===== config.mk =====
export PLATFORM = asap7
export DESIGN_NAME = alu_result_encoder
export DESIGN_NICKNAME = d
export VERILOG_FILES = /design/src/rtl/alu_pkg.sv /design/src/rtl/alu_enc_fifo.sv /design/src/rtl/alu_result_encoder.sv
export SDC_FILE = /design/constraint.sdc
export NUM_CORES = 1
export LEC_CHECK = 0
export BUFFER_PORTS_ARGS = -buffer_cell BUFx2_ASAP7_75t_R
export CAP_MARGIN = 20
export CORE_AREA = 1.2 1.2 9 16.8
export CORNER = BC
export DETAILED_ROUTE_END_ITERATION = 10
export DIE_AREA = 0 0 10.2 18
export HOLD_SLACK_MARGIN = 8.0
export MAX_ROUTING_LAYER = M5
export PLACE_DENSITY_LB_ADDON = 0.08
export SYNTH_ARGS = -nofsm -noshare
export SYNTH_HDL_FRONTEND = slang
export SYNTH_SLANG_ARGS = --single-unit

===== constraint.sdc =====
# times in ps, capacitances in fF
create_clock -name CLK -period 220 [get_ports CLK]
set_clock_uncertainty 5 [all_clocks]
set_input_delay 11 -clock CLK [delete_from_list [all_inputs] [get_ports CLK]]
set_output_delay 11 -clock CLK [all_outputs]
set_load 5 [all_outputs]

===== src/rtl/alu_pkg.sv =====
// Shared ALU package: function-code constants and default datapath width.
// Used by both the function decoder and the result encoder.
package alu_pkg;

   localparam int unsigned ALU_OUT_WIDTH = 16;
   localparam int unsigned FUNC_W        = 2;

   typedef enum logic [FUNC_W-1:0] {
      FUNC_ARITH = 2'b00,
      FUNC_LOGIC = 2'b01,
      FUNC_CMP   = 2'b10,
      FUNC_SHIFT = 2'b11
   } func_e;

endpackage


===== src/rtl/alu_enc_fifo.sv =====
// Synchronous circular-buffer FIFO with occupancy level; empty head reads as zero.
module alu_enc_fifo #(
   parameter int unsigned WIDTH = 18,
   parameter int unsigned DEPTH = 4
) (
   input  logic                       clk,
   input  logic                       rst,
   input  logic                       push_i,
   input  logic                       pop_i,
   input  logic [WIDTH-1:0]           data_i,
   output logic [WIDTH-1:0]           data_o,
   output logic                       full_o,
   output logic                       empty_o,
   output logic [$clog2(DEPTH):0]     level_o
);

   localparam int unsigned PW = $clog2(DEPTH);
   localparam int unsigned LW = PW + 1;

   logic [WIDTH-1:0] mem_q [DEPTH];
   logic [PW-1:0]    wptr_q, wptr_d;
   logic [PW-1:0]    rptr_q, rptr_d;
   logic [LW-1:0]    level_q, level_d;
   logic             do_push, do_pop;

   assign full_o  = (level_q == LW'(DEPTH));
   assign empty_o = (level_q == '0);
   assign level_o = level_q;
   assign data_o  = empty_o ? '0 : mem_q[rptr_q];

   // A push into a full buffer is only legal when the head leaves in the same cycle.
   always_comb begin
      do_pop  = pop_i && !empty_o;
      do_push = push_i && (!full_o || do_pop);
      wptr_d  = wptr_q;
      rptr_d  = rptr_q;
      level_d = level_q;
      if (do_push) wptr_d = wptr_q + PW'(1);
      if (do_pop)  rptr_d = rptr_q + PW'(1);
      case ({do_push, do_pop})
         2'b10:   level_d = level_q + LW'(1);
         2'b01:   level_d = level_q - LW'(1);
         default: level_d = level_q;
      endcase
   end

   always_ff @(posedge clk) begin
      if (rst) begin
         wptr_q  <= '0;
         rptr_q  <= '0;
         level_q <= '0;
      end else begin
         wptr_q  <= wptr_d;
         rptr_q  <= rptr_d;
         level_q <= level_d;
      end
   end

   always_ff @(posedge clk) begin
      if (!rst && do_push) mem_q[wptr_q] <= data_i;
   end

endmodule


===== src/rtl/alu_result_encoder.sv =====
// ALU return path: encodes the single active unit flag into a function code and queues {code, result}.
// Optional saturating multi-flag error counter enabled by defining ALU_ENC_ERR_CNT_EN.
module alu_result_encoder
   import alu_pkg::*;
#(
   parameter int unsigned OUT_WIDTH = ALU_OUT_WIDTH,
   parameter int unsigned DEPTH     = 4
) (
   input  logic                       CLK,
   input  logic                       RST,
   input  logic [OUT_WIDTH-1:0]       ENC_ARITH_OUT,
   input  logic [OUT_WIDTH-1:0]       ENC_LOGIC_OUT,
   input  logic [OUT_WIDTH-1:0]       ENC_CMP_OUT,
   input  logic [OUT_WIDTH-1:0]       ENC_SHIFT_OUT,
   input  logic                       ENC_ARITH_FLAG,
   input  logic                       ENC_LOGIC_FLAG,
   input  logic                       ENC_CMP_FLAG,
   input  logic                       ENC_SHIFT_FLAG,
   input  logic                       ENC_OUT_READY,
   output logic [OUT_WIDTH-1:0]       ENC_ALU_OUT,
   output logic [FUNC_W-1:0]          ENC_ALU_SRC,
   output logic                       ENC_OUT_VALID,
   output logic [$clog2(DEPTH):0]     ENC_LEVEL,
   output logic                       ENC_ERR,
   output logic                       ENC_OVF
`ifdef ALU_ENC_ERR_CNT_EN
   ,
   output logic [7:0]                 ENC_ERR_CNT
`endif
);

   localparam int unsigned DW = OUT_WIDTH + FUNC_W;

   logic [3:0]           flags;
   logic                 cand_valid;
   logic [FUNC_W-1:0]    cand_code;
   logic [OUT_WIDTH-1:0] cand_data;
   logic                 multi;
   logic                 pop, push, drop;
   logic                 fifo_full, fifo_empty;
   logic [DW-1:0]        head;
   logic                 err_q, ovf_q;

   assign flags = {ENC_SHIFT_FLAG, ENC_CMP_FLAG, ENC_LOGIC_FLAG, ENC_ARITH_FLAG};

   // Only a one-hot flag set yields a candidate; any multi-flag pattern is an error, never resolved.
   always_comb begin
      cand_valid = 1'b0;
      cand_code  = FUNC_ARITH;
      cand_data  = '0;
      multi      = 1'b0;
      case (flags)
         4'b0000: ;
         4'b0001: begin cand_valid = 1'b1; cand_code = FUNC_ARITH; cand_data = ENC_ARITH_OUT; end
         4'b0010: begin cand_valid = 1'b1; cand_code = FUNC_LOGIC; cand_data = ENC_LOGIC_OUT; end
         4'b0100: begin cand_valid = 1'b1; cand_code = FUNC_CMP;   cand_data = ENC_CMP_OUT;   end
         4'b1000: begin cand_valid = 1'b1; cand_code = FUNC_SHIFT; cand_data = ENC_SHIFT_OUT; end
         default: multi = 1'b1;
      endcase
   end

   assign pop  = ENC_OUT_VALID && ENC_OUT_READY;
   assign push = cand_valid && (!fifo_full || pop);
   assign drop = cand_valid && fifo_full && !pop;

   alu_enc_fifo #(
      .WIDTH (DW),
      .DEPTH (DEPTH)
   ) u_fifo (
      .clk     (CLK),
      .rst     (RST),
      .push_i  (push),
      .pop_i   (pop),
      .data_i  ({cand_code, cand_data}),
      .data_o  (head),
      .full_o  (fifo_full),
      .empty_o (fifo_empty),
      .level_o (ENC_LEVEL)
   );

   assign ENC_OUT_VALID = !fifo_empty;
   assign ENC_ALU_SRC   = head[DW-1 -: FUNC_W];
   assign ENC_ALU_OUT   = head[OUT_WIDTH-1:0];
   assign ENC_ERR       = err_q;
   assign ENC_OVF       = ovf_q;

   always_ff @(posedge CLK) begin
      if (RST) begin
         err_q <= 1'b0;
         ovf_q <= 1'b0;
      end else begin
         err_q <= multi;
         ovf_q <= drop;
      end
   end

`ifdef ALU_ENC_ERR_CNT_EN
   logic [7:0] err_cnt_q;

   always_ff @(posedge CLK) begin
      if (RST)                            err_cnt_q <= '0;
      else if (multi && err_cnt_q != '1)  err_cnt_q <= err_cnt_q + 8'd1;
   end

   assign ENC_ERR_CNT = err_cnt_q;
`endif

endmodule


Yosys cells after proc, flatten, opt, wreduce, memory -nomap -nowiden --
Memories as Yosys holds them, arrays and structs flattened. A register that Yosys moved wholly into a read port is not among the register bits. Cells that the tools add are included.
Operators by class: add/sub/neg operators 4, equality and inequality tests 7, mux-type cells 10, reduce and logical (&&, ||, !) cells 18
Operators with widths (count):
- $pmux W16 S4 | 1
- $mux W18 | 1
- $logic_and A1 B1 Y1 | 7
- $pmux W2 S3 | 1
- $pmux W3 S2 | 1
- $reduce_or A5 Y1 | 1
- $add A2 B1 Y2 const B | 2
- $eq A4 B1 Y1 const B | 1
- $eq A4 B2 Y1 const B | 1
- $eq A4 B3 Y1 const B | 1
- $eq A4 B4 Y1 const B | 1
- $logic_not A1 Y1 | 4
- $logic_not A4 Y1 | 1
- $mux W1 | 4
- $mux W2 | 2
- $reduce_or A4 Y1 | 1
- $add A3 B1 Y3 const B | 1
- $eq A3 B3 Y1 const B | 1
- $logic_not A3 Y1 | 1
- $sub A3 B1 Y3 const B | 1
- $eq A2 B1 Y1 const B | 1
- $eq A2 B2 Y1 const B | 1
- $logic_or A1 B1 Y1 | 2
- $reduce_bool A2 Y1 | 1
Word-level totals: flip-flop bits (word level) 9, memory bits (writable) 72, input port bits 71, output and inout bits 24, word-level logic and storage cells 45, memories kept 1
Memory list:
- u_fifo.mem_q | words 4, width 18, read ports 1, clocked after Yosys merged registers in 1, wr ports 1, line alu_enc_fifo.sv:20 | logic [WIDTH-1:0] mem_q [DEPTH];

Depth between registers and ports, before layout --
Gate-level depths: netlist of run 1.
word-level depth 9, depth in mapped cells 8

Cells and area by module --
Synthesis of run 1 repeated with hierarchy kept, for this count alone.
Unflattened totals: cell total of the unflattened synthesis 539, area, all modules 66.820 µm²
By module, submodules not included:
- alu_enc_fifo | times used 1, cells an instance 474, area an instance 58.203 µm², seq. area each 23.620 µm²
- alu_result_encoder | times used 1, cells an instance 65, area an instance 8.617 µm², seq. area each 0.583 µm²

Worst setup path after synthesis of run 1 --
Ideal clock, no wire load.
kind reg-to-reg, start point reg u_fifo.level_q[2], in the netlist u_fifo.level_o[2], end point mem u_fifo.mem_q[3][10], library setup time 15.1 ps, data arrival time 188.8 ps, required time 199.9 ps, slack 11.2 ps, stages on the path, launching flop included 7, period minus slack after synthesis 208.8 ps, cell sequence DFFHQNx1 INVx2 AND4x1 AO211x2 BUFx3 BUFx2 OA21x2
On the way: word-level cells in the longest chain between the ends 9
RTL lines:
- start, declared | line alu_enc_fifo.sv:23 | logic [LW-1:0] level_q, level_d;
- start signal, assigned | line alu_enc_fifo.sv:55 | level_q <= level_d;
- $logic_not A3 Y1 | line alu_enc_fifo.sv:27 | assign empty_o = (level_q == '0);
- $logic_not A1 Y1 | line alu_enc_fifo.sv:33, alu_result_encoder.sv:81
- $logic_and A1 B1 Y1 | line alu_result_encoder.sv:62 | assign pop = ENC_OUT_VALID && ENC_OUT_READY;
- $logic_or A1 B1 Y1 or $logic_and A1 B1 Y1 (tied branches) | line alu_result_encoder.sv:63, alu_enc_fifo.sv:33
- $logic_and A1 B1 Y1 or $logic_or A1 B1 Y1 (tied branches) | line alu_result_encoder.sv:63, alu_enc_fifo.sv:34
- $logic_and A1 B1 Y1 * | line alu_enc_fifo.sv:34 | do_push = push_i && (!full_o || do_pop);
- $logic_and A1 B1 Y1 * | line alu_enc_fifo.sv:60 | if (!rst && do_push) mem_q[wptr_q] <= data_i;
- $mux W1 * | line alu_enc_fifo.sv:60
- $mux W1 (implied by the code) * | line alu_enc_fifo.sv:60
- end, declared | line alu_enc_fifo.sv:20
Every way passes the cells marked *; elsewhere a longest branch is shown, timed or not.

==> results of run 1 <==
[area by class of cell]
cell class	instances	area (µm²)	area share, %
multi-input combinational	339	35.8	42.4
sequential	83	24.2	28.7
timing repair buffer	198	15.5	18.4
tap	114	3.32	3.93
inverter	69	3.06	3.62
clock buffer	16	2.57	3.04
[state kept, by name, indices dropped and copies added (netlist names), named ones only]
name / count
u_fifo.mem_q: 72
u_fifo.level_o: 3
u_fifo.rptr_q: 2
u_fifo.wptr_q: 2
ENC_ERR: 1
ENC_OVF: 1
[cells by family after synthesis]
logic type      Yosys count
buf+inv                 107
compound gates          195
simple gates            141
fa+ha+maj                 1
xor+xnor                  2
flops                    83
[worst reg2reg max path, delay by kind of cell, from the launching register on]
kind	cells	stage delay (ps)
buffers and inverters	3	47
flip-flops	1	52
AND/OR/NAND/NOR	1	37
AO/OA/AOI/OAI	2	61
[report_power, final]
part / total, mW / switching [mW] / internal, mW
logic: 0.738 / 0.278 / 0.459
registers: 0.996 / 0.129 / 0.867
clock network: 0.504 / 0.197 / 0.306
[stage by stage]
stage | setup slack (ps) | hold WS, ps | setup TNS, ps
after floorplan | 11.2 | 23.8 | 0
after global placement | 16.6 | 26.9 | 0
after detailed placement | 13.2 | 27.4 | 0
after CTS | 0.131 | 8.15 | 0
after global routing | -4.97 | 8.14 | -58.0
final | 1.67 | 10.1 | 0
[routing by layer]
layer	GRT usage [%]	part of all wire [%]	wire length, µm	vias to the layer above
M6	-	0	0	0
M1	-	-	-	2160
M7	-	0	0	-
M3	24.3	57	874	257
M2	18.7	32	491	2808
M5	3.27	3.7	56	0
M4	2.65	6.8	104	53
[worst paths after layout]
path,startpoint,end,slack [ps]
min,ENC_SHIFT_OUT[1],u_fifo.mem_q[0][1],10
min reg2reg,u_fifo.mem_q[3][13],u_fifo.mem_q[3][13],40
max,flop,ENC_ALU_OUT[7],2
max reg2reg,u_fifo.level_o[2],u_fifo.mem_q[0][6],11
[layout by cell type (no fill, tap or decap), types with 3 or more instances in the layout]
cell type	n
BUFx2	165
OA21x2	93
NAND2x1	92
DFFHQNx1	81
INVx1	66
OA211x2	36
AO21x1	23
BUFx3	23
AO22x1	20
AO222x2	13
AND2x2	12
AND3x1	10
BUFx4	9
BUFx6f	9
NOR2x1	6
OR3x1	6
NOR3x1	5
AO211x2	4
AND4x1	4
BUFx4f	4
INVx2	3
[timing repair]
action	in CTS	in global routing
hold buffers	71	8
resized for setup	19	6
endpoints found under the setup margin	19	18
hold endpoints to repair	75	16
setup buffers	5	0
pin swaps	1	0
cloned	1	0
==> run summary, run 1 <==
FLOORPLANNING
-------------------------------------------------------------------------------------------
I/O Pins .....................................................................           95
Effective utilization at floorplan ...........................................        55.7%
Area of the core .............................................................      119 µm²
Die outline width ............................................................      10.2 µm
Die height ...................................................................        18 µm
Die Footprint ................................................................      184 µm²
Std cell rows ................................................................           57

GRT
-------------------------------------------------------------------------------------------
Pin count of the biggest net entering global routing .........................           27
GRT overflow .................................................................            0
Number of global-route vias before repair ....................................         5249
GRT Overall Usage ............................................................        13.3%
Wire length of the first global-routing pass .................................      2.39 mm

SETUP PATH
-------------------------------------------------------------------------------------------
Worst path depth .............................................................            6
Slowest cell on the critical path ............................................     DFFHQNx2
Top cell by count, worst path ................................................       BUFx6f
Worst reg-to-reg path cell count .............................................            6
Largest incremental delay on the critical path ...............................        45 ps
Worst path buffer plus inverter count ........................................            3
Worst path top cell family by delay .......................................... buffers and inverters
Worst path arrival time ......................................................       202 ps
Series of cell instances along the critical path ............................. BUFx6f -> BUFx6f -> NAND2x1 -> OA211x2 -> OA21x2 -> BUFx3
Worst setup path category ....................................................      reg2out
Startpoint kind of the worst setup timing path ...............................         flop
Crit Path Max Fanout .........................................................           18
Worst EP required ............................................................       204 ps
Element type at the critical path end ........................................ primary output

ROUTE
-------------------------------------------------------------------------------------------
Post-route antenna net violation count .......................................            0
Routed len/inst ..............................................................      1.86 µm
DRC Markers ..................................................................            0
Number of design-rule violations left by the first detailed-router iteration .          114
Total Wirelength .............................................................      1.53 mm
Vias after detailed routing ..................................................         5278
First-pass DRT Iterations ....................................................            4
Via density ..................................................................         6.44

MIN PATH
-------------------------------------------------------------------------------------------
Hold path depth ..............................................................            4
Worst min-delay path class ...................................................       in2reg

STA
-------------------------------------------------------------------------------------------
Worst slew slack as a fraction of its limit ..................................        80.8%
Achievable clock frequency ...................................................     4580 MHz
Final period utilization .....................................................        99.2%
Worst Tran Pin Value .........................................................      61.3 ps
Number of pins exceeding their max-slew limit in the final report ............            0
Unrepaired setup endpoints after global routing ..............................          yes
Final Hold Viols .............................................................            0
Minimum clock period .........................................................       218 ps
Final setup violation count ..................................................            0

LOGIC SYNTHESIS
-------------------------------------------------------------------------------------------
Syn Area/Cell ................................................................    0.125 µm²
Top FF cell, synth ...........................................................     DFFHQNx1
Ys Warns .....................................................................            1
Share of the yosys chip area belonging to registers ..........................        36.6%
Unique masters post-synth ....................................................           31
Number of synthesized register bits ..........................................           83
Synthesized Nets .............................................................          600
Synthesized instance count ...................................................          529
Simple-gate area share of the yosys netlist ..................................        19.4%
Synth cell count leaders ..................................................... 93 x OA21x2, 92 x NAND2x1, 83 x DFFHQNx1, 68 x INVx1, 36 x OA211x2
Largest area contributor in the netlist ......................................     DFFHQNx1
Post-synthesis instance area .................................................     66.2 µm²
Adder-cell share of the synthesized area .....................................       0.198%
Proportion of register bits with asynchronous set or reset after synthesis ...           0%
Leading post-synthesis cells by cell area .................................... DFFHQNx1 37%, OA21x2 14%, NAND2x1 12%
Synthesized-area fraction occupied by xor and xnor cells .....................       0.506%
Main combinational cell family by area after synthesis ....................... compound AO/OA/AOI/OAI gates
Yosys top cell area share ....................................................        36.6%
Fraction of the mapped netlist area in compound gates ........................        33.9%
Most numerous cell in the Yosys netlist ......................................       OA21x2

PLACE
-------------------------------------------------------------------------------------------
HPWL after detailed placement ................................................      1.08 mm
Instance area at placement ...................................................     75.1 µm²
Placed Instances .............................................................          718
I/O Buffers ..................................................................           94
Placer's final routability congestion estimate ...............................        0.572

CLOCKING
-------------------------------------------------------------------------------------------
Insertion delay of the later-clocked pin in the worst-skew pair ..............        48 ps
Clock Pin Slew Worst Setup and Hold Paths ....................................        20 ps
CTS H-Tree Depth .............................................................            3
Root buffer selected by CTS ..................................................        BUFx4
TritonCTS clock tree .........................................................        built
Clock buffer count from CTS ..................................................            9
Max Root-Sink Buffers ........................................................            2
Number of sinks driven by the clock tree .....................................           83

LAYOUT
-------------------------------------------------------------------------------------------
Utilization after layout .....................................................        71.1%
# diodes .....................................................................            0
Cell Count, Final, Fillers Out ...............................................          819
Post-Layout Inst Area ........................................................     84.5 µm²
Area growth from synthesis to layout .........................................        27.7%
Number of fillers in the final layout ........................................          626
Fraction of layout instances using a drive strength above 1 ..................        54.2%
Number of nets in the finished design ........................................          771

RUN STATUS
-------------------------------------------------------------------------------------------
Result of the run ............................................................    completed

POWER
-------------------------------------------------------------------------------------------
Overall power after layout ...................................................      2.24 mW
P per Cell Area .............................................................. 26500 mW/mm²
Total leakage power ..........................................................      53.9 nW
Largest voltage drop on the vdd net ..........................................      7.00 mV

JOB
-------------------------------------------------------------------------------------------
Max-capacitance violation count ..............................................            0

No activity file was read; power rests on OpenSTA's default activity.
==> inputs of run 2 (changes only) <==
==> constraint.sdc (replaced) <==
# times in ps, capacitances in fF
create_clock -name CLK -period 220 [get_ports CLK]
set_clock_uncertainty 5 [all_clocks]
set_input_delay 11 -clock CLK [delete_from_list [all_inputs] [get_ports CLK]]
set_output_delay 11 -clock CLK [all_outputs]
set_load 0.5 [all_outputs]
==> run summary, run 2 (synthesis gave the netlist of run 1 again) <==
POWER
-------------------------------------------------------------------------------------------
Largest voltage drop on the vdd net ..........................................      5.54 mV   -21%
Total leakage power ..........................................................      52.9 nW   -1.9%
Overall power after layout ...................................................      2.02 mW   -9.6%
P per Cell Area .............................................................. 24400 mW/mm²   -7.8%

SETUP PATH
-------------------------------------------------------------------------------------------
Worst path arrival time ......................................................       254 ps   +52 ps
Element type at the critical path end ........................................         flop
Worst EP required ............................................................       255 ps   +51 ps
Series of cell instances along the critical path ............................. BUFx3 -> BUFx3 -> AND4x1 -> AO211x2 -> BUFx6f -> OA21x2
Top cell by count, worst path ................................................        BUFx3
Crit Path Max Fanout .........................................................           36   +18
Minimum setup slack among reg-to-reg paths ...................................       0.6 ps   -10 ps
Worst path top cell family by delay .......................................... compound AO/OA/AOI/OAI gates
Slowest cell on the critical path ............................................     DFFHQNx1
Worst path buffer plus inverter count ........................................            3   unchanged
Worst setup path category ....................................................      reg2reg
Startpoint kind of the worst setup timing path ...............................         flop
Largest incremental delay on the critical path ...............................        44 ps   about the same

CLOCKING
-------------------------------------------------------------------------------------------
CTS H-Tree Depth .............................................................            3   unchanged
Clock buffer count from CTS ..................................................            9   unchanged
TritonCTS clock tree .........................................................        built
Number of sinks driven by the clock tree .....................................           83   unchanged
Max Root-Sink Buffers ........................................................            2   unchanged
Insertion delay of the later-clocked pin in the worst-skew pair ..............        48 ps   about the same
Clock Pin Slew Worst Setup and Hold Paths ....................................        20 ps   about the same
Root buffer selected by CTS ..................................................        BUFx4

STA
-------------------------------------------------------------------------------------------
Final setup violation count ..................................................            0   unchanged
Worst slew slack as a fraction of its limit ..................................        73.2%   -7.6 points
Achievable clock frequency ...................................................     4560 MHz   -0.47%
Number of pins exceeding their max-slew limit in the final report ............            0   unchanged
Final Hold Viols .............................................................            0   unchanged
Worst Tran Pin Value .........................................................      85.7 ps   +24.4 ps
Hold slack final .............................................................      9.12 ps   -0.949 ps
Final period utilization .....................................................        99.7%   +0.46 points
Unrepaired setup endpoints after global routing ..............................          yes
Sum of negative setup slack ..................................................         0 ps   unchanged
Minimum clock period .........................................................       219 ps   +1.02 ps
Final setup margin ...........................................................     0.647 ps   -1.02 ps

ROUTE
-------------------------------------------------------------------------------------------
First-pass DRT Iterations ....................................................            4   unchanged
Routed len/inst ..............................................................      1.86 µm   about the same
Via density ..................................................................         6.41   -0.55%
Number of design-rule violations left by the first detailed-router iteration .          135   +18%
Vias after detailed routing ..................................................         5185   -1.8%
Total Wirelength .............................................................      1.51 mm   -1.2%
DRC Markers ..................................................................            0   unchanged
Post-route antenna net violation count .......................................            0   unchanged

LAYOUT
-------------------------------------------------------------------------------------------
Number of nets in the finished design ........................................          762   -1.2%
Area growth from synthesis to layout .........................................        25.3%
# diodes .....................................................................            0   unchanged
Fraction of layout instances using a drive strength above 1 ..................        53.5%   -0.66 points
Number of fillers in the final layout ........................................          670   +7.0%
Post-Layout Inst Area ........................................................     82.9 µm²   -1.9%
Utilization after layout .....................................................        69.8%   -1.3 points
Cell Count, Final, Fillers Out ...............................................          809   -1.2%
Most common cell after layout, fill and taps aside ...........................        BUFx2
Max reg flops ................................................................           72   unchanged
Reg with most FFs ............................................................ u_fifo.mem_q
Most frequent cells in the layout ............................................ 161 x BUFx2, 93 x OA21x2, 92 x NAND2x1, 82 x DFFHQNx1, 65 x INVx1

PLACE
-------------------------------------------------------------------------------------------
HPWL after detailed placement ................................................      1.08 mm   -0.31%
Placed Instances .............................................................          717   -0.14%
Placer's final routability congestion estimate ...............................        0.583   +1.8%
Worst setup slack after placement ............................................      13.7 ps   +0.491 ps
Instance area at placement ...................................................     75.1 µm²   about the same
I/O Buffers ..................................................................           94   unchanged

GRT
-------------------------------------------------------------------------------------------
GRT overflow .................................................................            0   unchanged
Pin count of the biggest net entering global routing .........................           37   +37%
GRT Overall Usage ............................................................        13.0%   -0.30 points
Wire length of the first global-routing pass .................................      2.34 mm   -2.2%
Number of global-route vias before repair ....................................         5155   -1.8%

FLOORPLANNING
-------------------------------------------------------------------------------------------
Std cell rows ................................................................           57   unchanged
Effective utilization at floorplan ...........................................        55.7%   unchanged
Die outline width ............................................................      10.2 µm   unchanged
Die Footprint ................................................................      184 µm²   unchanged
Die height ...................................................................        18 µm   unchanged
Area of the core .............................................................      119 µm²   unchanged
I/O Pins .....................................................................           95   unchanged

JOB
-------------------------------------------------------------------------------------------
Max-capacitance violation count ..............................................            0   unchanged

RUN STATUS
-------------------------------------------------------------------------------------------
Result of the run ............................................................    completed

MIN PATH
-------------------------------------------------------------------------------------------
Worst min-delay path class ...................................................       in2reg

-- run 2: cell type report --
class / instances / area, µm² / share of cell area, %
multi-input combinational: 339 / 35.8 / 43.2
inverter: 69 / 3.08 / 3.71
tap: 114 / 3.32 / 4.01
clock inverter: 2 / 0.146 / 0.176
clock buffer: 13 / 1.30 / 1.56
timing repair buffer: 189 / 15.0 / 18.1
sequential: 83 / 24.2 / 29.2
-- run 2: final timing paths --
kind | cells past startpoint | to | from
min | 4 | u_fifo.mem_q[0][12] | ENC_SHIFT_OUT[12]
min reg2reg | 2 | u_fifo.mem_q[2][16] | u_fifo.mem_q[2][16]
max | 6 | u_fifo.mem_q[2][6] | u_fifo.level_o[0]
max reg2reg | 6 | u_fifo.mem_q[2][6] | u_fifo.level_o[0]
-- run 2: power by group --
part | internal (mW) | switching (mW) | total, mW
logic | 0.452 | 0.251 | 0.703
clock network | 0.136 | 0.187 | 0.323
registers | 0.867 | 0.129 | 0.996
total | 1.46 | 0.567 | 2.02
-- run 2: routing by layer --
layer,wire [µm],share of wire [%],global-route usage [%],vias up
M5,64,4.2,3.41,0
M3,848,56,23.5,249
M6,0,0,-,0
M1,-,-,-,2142
M2,484,32,17.9,2744
M7,0,0,-,-
M4,110,7.3,3.20,50
-- run 2: worst register-to-register path, delay by kind of cell (launching register included) --
kind,cells,stage delay (ps)
and+or+nand+nor,1,36
buffers and inverters,3,46
AOI/OAI and AO/OA,2,79
DFF,1,44
-- run 2: what timing repair did --
| item | 4_1_cts | 5_1_grt |
|---|---|---|
| endpoints found under the setup margin | 19 | 18 |
| gates resized for setup | 8 | 10 |
| hold buffers | 59 | 6 |
| gates cloned | 1 | 2 |
| hold endpoints to repair | 70 | 6 |
| setup buffers | 5 | 4 |
| pin swaps | 1 | 1 |
==> inputs of run 3 (changes only) <==
--- a/config.mk
+++ b/config.mk
@@ -12,7 +12,6 @@
 export DETAILED_ROUTE_END_ITERATION = 10
 export DIE_AREA = 0 0 10.2 18
 export HOLD_SLACK_MARGIN = 8.0
-export MAX_ROUTING_LAYER = M5
 export PLACE_DENSITY_LB_ADDON = 0.08
 export SYNTH_ARGS = -nofsm -noshare
 export SYNTH_HDL_FRONTEND = slang
==> run summary, run 3 (synthesis gave the netlist of run 1 again) <==
RUN STATUS
-------------------------------------------------------------------------------------------
Result of the run ............................................................    completed

FLOORPLANNING
-------------------------------------------------------------------------------------------
I/O Pins .....................................................................           95   unchanged
Effective utilization at floorplan ...........................................        55.7%   unchanged
Die height ...................................................................        18 µm   unchanged
Std cell rows ................................................................           57   unchanged
Die outline width ............................................................      10.2 µm   unchanged
Die Footprint ................................................................      184 µm²   unchanged
Area of the core .............................................................      119 µm²   unchanged

LAYOUT
-------------------------------------------------------------------------------------------
Most common cell after layout, fill and taps aside ...........................        BUFx2
Area growth from synthesis to layout .........................................        24.1%
Post-Layout Inst Area ........................................................     82.1 µm²   -0.95%
Number of nets in the finished design ........................................          755   -0.92%
Max reg flops ................................................................           72   unchanged
# diodes .....................................................................            0   unchanged
Reg with most FFs ............................................................ u_fifo.mem_q
Fraction of layout instances using a drive strength above 1 ..................        53.1%   -0.47 points
Cell Count, Final, Fillers Out ...............................................          802   -0.87%
Most frequent cells in the layout ............................................ 156 x BUFx2, 93 x OA21x2, 92 x NAND2x1, 82 x DFFHQNx1, 65 x INVx1

CLOCKING
-------------------------------------------------------------------------------------------
TritonCTS clock tree .........................................................        built
Root buffer selected by CTS ..................................................        BUFx4
Clock buffer count from CTS ..................................................            9   unchanged
Clock Pin Slew Worst Setup and Hold Paths ....................................        20 ps   about the same
Insertion delay of the later-clocked pin in the worst-skew pair ..............        48 ps   about the same
Number of sinks driven by the clock tree .....................................           83   unchanged
Max Root-Sink Buffers ........................................................            2   unchanged
CTS H-Tree Depth .............................................................            3   unchanged

POWER
-------------------------------------------------------------------------------------------
Internal power ...............................................................      1.45 mW   -0.24%
P per Cell Area .............................................................. 24600 mW/mm²   +0.81%
Sw Share .....................................................................        28.1%   +0.065 points
Total leakage power ..........................................................      51.9 nW   -1.9%
Comb pwr share ...............................................................        34.6%   -0.2 points
Clock network fraction of total power ........................................        16.1%   about the same
Net Switching ................................................................     0.568 mW   about the same
Largest voltage drop on the vdd net ..........................................      5.04 mV   -9.1%
Overall power after layout ...................................................      2.02 mW   -0.15%
Share of power burned in registers ...........................................        49.4%   about the same

GRT
-------------------------------------------------------------------------------------------
GRT overflow .................................................................            0   unchanged
GRT Overall Usage ............................................................        10.1%   -2.9 points
Number of global-route vias before repair ....................................         5127   -0.54%
Wire length of the first global-routing pass .................................      2.37 mm   +1.5%
Pin count of the biggest net entering global routing .........................           37   unchanged

STA
-------------------------------------------------------------------------------------------
Final Hold Viols .............................................................            0   unchanged
Number of pins exceeding their max-slew limit in the final report ............            0   unchanged
Unrepaired setup endpoints after global routing ..............................           no
Achievable clock frequency ...................................................     4680 MHz   +2.7%
Worst slew slack as a fraction of its limit ..................................        80.3%   +7.1 points
Sum of negative setup slack ..................................................         0 ps   unchanged
Worst Tran Pin Value .........................................................      63.1 ps   -22.6 ps
Final period utilization .....................................................        97.1%   -2.6 points
Hold slack final .............................................................      9.83 ps   +0.709 ps
Minimum clock period .........................................................       214 ps   -5.69 ps
Final setup violation count ..................................................            0   unchanged

SETUP PATH
-------------------------------------------------------------------------------------------
Top cell by count, worst path ................................................       BUFx6f
Slowest cell on the critical path ............................................     DFFHQNx1
Worst setup path category ....................................................      reg2out
Element type at the critical path end ........................................ primary output
Worst path buffer plus inverter count ........................................            4   +1
Worst EP required ............................................................       204 ps   -51 ps
Series of cell instances along the critical path ............................. BUFx6f -> INVx2 -> OR3x2 -> BUFx6f -> OA21x2 -> BUFx2
Worst path top cell family by delay .......................................... buffers and inverters
Reg-to-reg startpoint ........................................................ u_fifo.level_o[0]
Worst reg-to-reg path cell count .............................................            6   unchanged
Worst path depth .............................................................            6   unchanged
Startpoint kind of the worst setup timing path ...............................         flop
Crit Path Max Fanout .........................................................            5   -86%
Minimum setup slack among reg-to-reg paths ...................................         7 ps   +6 ps
Worst path arrival time ......................................................       198 ps   -56 ps
Largest incremental delay on the critical path ...............................        44 ps   about the same
End of the worst register-to-register path ................................... u_fifo.mem_q[1][4]

ROUTE
-------------------------------------------------------------------------------------------
DRC Markers ..................................................................            0   unchanged
Vias after detailed routing ..................................................         5179   -0.12%
Detailed-routed wire length on M3 ............................................       882 µm   +4.0%
Total Wirelength .............................................................      1.53 mm   +1.2%
Post-route antenna net violation count .......................................            0   unchanged
Length of routed M4 wiring ...................................................       115 µm   +4.5%
Via density ..................................................................         6.46   +0.76%
Routed len/inst ..............................................................      1.90 µm   +2.1%
First-pass DRT Iterations ....................................................            4   unchanged
Max layer used ...............................................................           M5
Number of design-rule violations left by the first detailed-router iteration .          110   -19%
M2 Routed Length .............................................................       470 µm   -2.9%

MIN PATH
-------------------------------------------------------------------------------------------
Hold path depth ..............................................................            4   unchanged
Hold Path End ................................................................ u_fifo.mem_q[0][15]
Critical hold path startpoint ................................................ ENC_SHIFT_OUT[15]
Worst min-delay path class ...................................................       in2reg

PLACE
-------------------------------------------------------------------------------------------
Placed Instances .............................................................          717   unchanged
I/O Buffers ..................................................................           94   unchanged
HPWL after detailed placement ................................................      1.09 mm   +0.63%
Placer's final routability congestion estimate ...............................        0.541   -7.2%
Instance area at placement ...................................................     75.1 µm²   unchanged

JOB
-------------------------------------------------------------------------------------------
Max-capacitance violation count ..............................................            0   unchanged

## run 3: how the worst max path moves through the flow
stage | from | end
final | u_fifo.level_o[0] | ENC_ALU_OUT[5]
after global routing | u_fifo.level_o[0] | ENC_ALU_OUT[5]
after CTS | flop | ENC_ALU_OUT[10]
after detailed placement | u_fifo.level_o[2] | u_fifo.wptr_q[1]
after global placement | u_fifo.level_o[2] | u_fifo.wptr_q[1]
after floorplan | u_fifo.level_o[2] | u_fifo.mem_q[3][10]
## run 3: through the flow
step,setup slack [ps],util [%]
6_report,6.34,69.1
3_3_place_gp,16.7,63.2
5_1_grt,0.463,69.1
3_5_place_dp,13.4,63.2
4_1_cts,2.43,68.6
2_1_floorplan,21.6,-
## run 3: worst reg2reg max path: stages, from the launching register on
cell      delay (ps)
DFFHQNx1          44
BUFx3             16
BUFx3             11
AND4x1            36
AOI211x1          23
NAND2x2           39
OA21x2            30
## run 3: layer usage
metal  vias to the layer above  global-route usage [%]
M3                         234                    24.4
M7                           -                       0
M4                          57                    3.35
M1                        2127                       -
M5                           0                    3.23
M2                        2761                    17.2
M6                           0                       0
## run 3: final cells by class
class                      instances  area, µm²
fill                             670       36.7
sequential                        83       24.2
multi-input combinational        339       35.8
clock inverter                     2      0.146
inverter                          69       3.08
clock buffer                      13       1.30
timing repair buffer             182       14.3
tap                              114       3.32
## run 3: power by group through the flow
stage	combinational (mW)	sequential [mW]	clock (mW)
final	0.699	0.997	0.324
after global routing	0.733	1.01	0.339
after CTS	0.694	0.998	0.325
after detailed placement	0.658	1.02	0
after global placement	0.648	1.02	0
after floorplan	0.579	1.01	0
## run 3: repair_timing
| action | 4_1_cts | 5_1_grt |
|---|---|---|
| endpoints found under the setup margin | 19 | 17 |
| setup buffers | 5 | 3 |
| hold buffers | 58 | 1 |
| hold endpoints to repair | 69 | 4 |
| cloned | 1 | 2 |
| pin swaps | 1 | 1 |
| resized for setup | 8 | 5 |
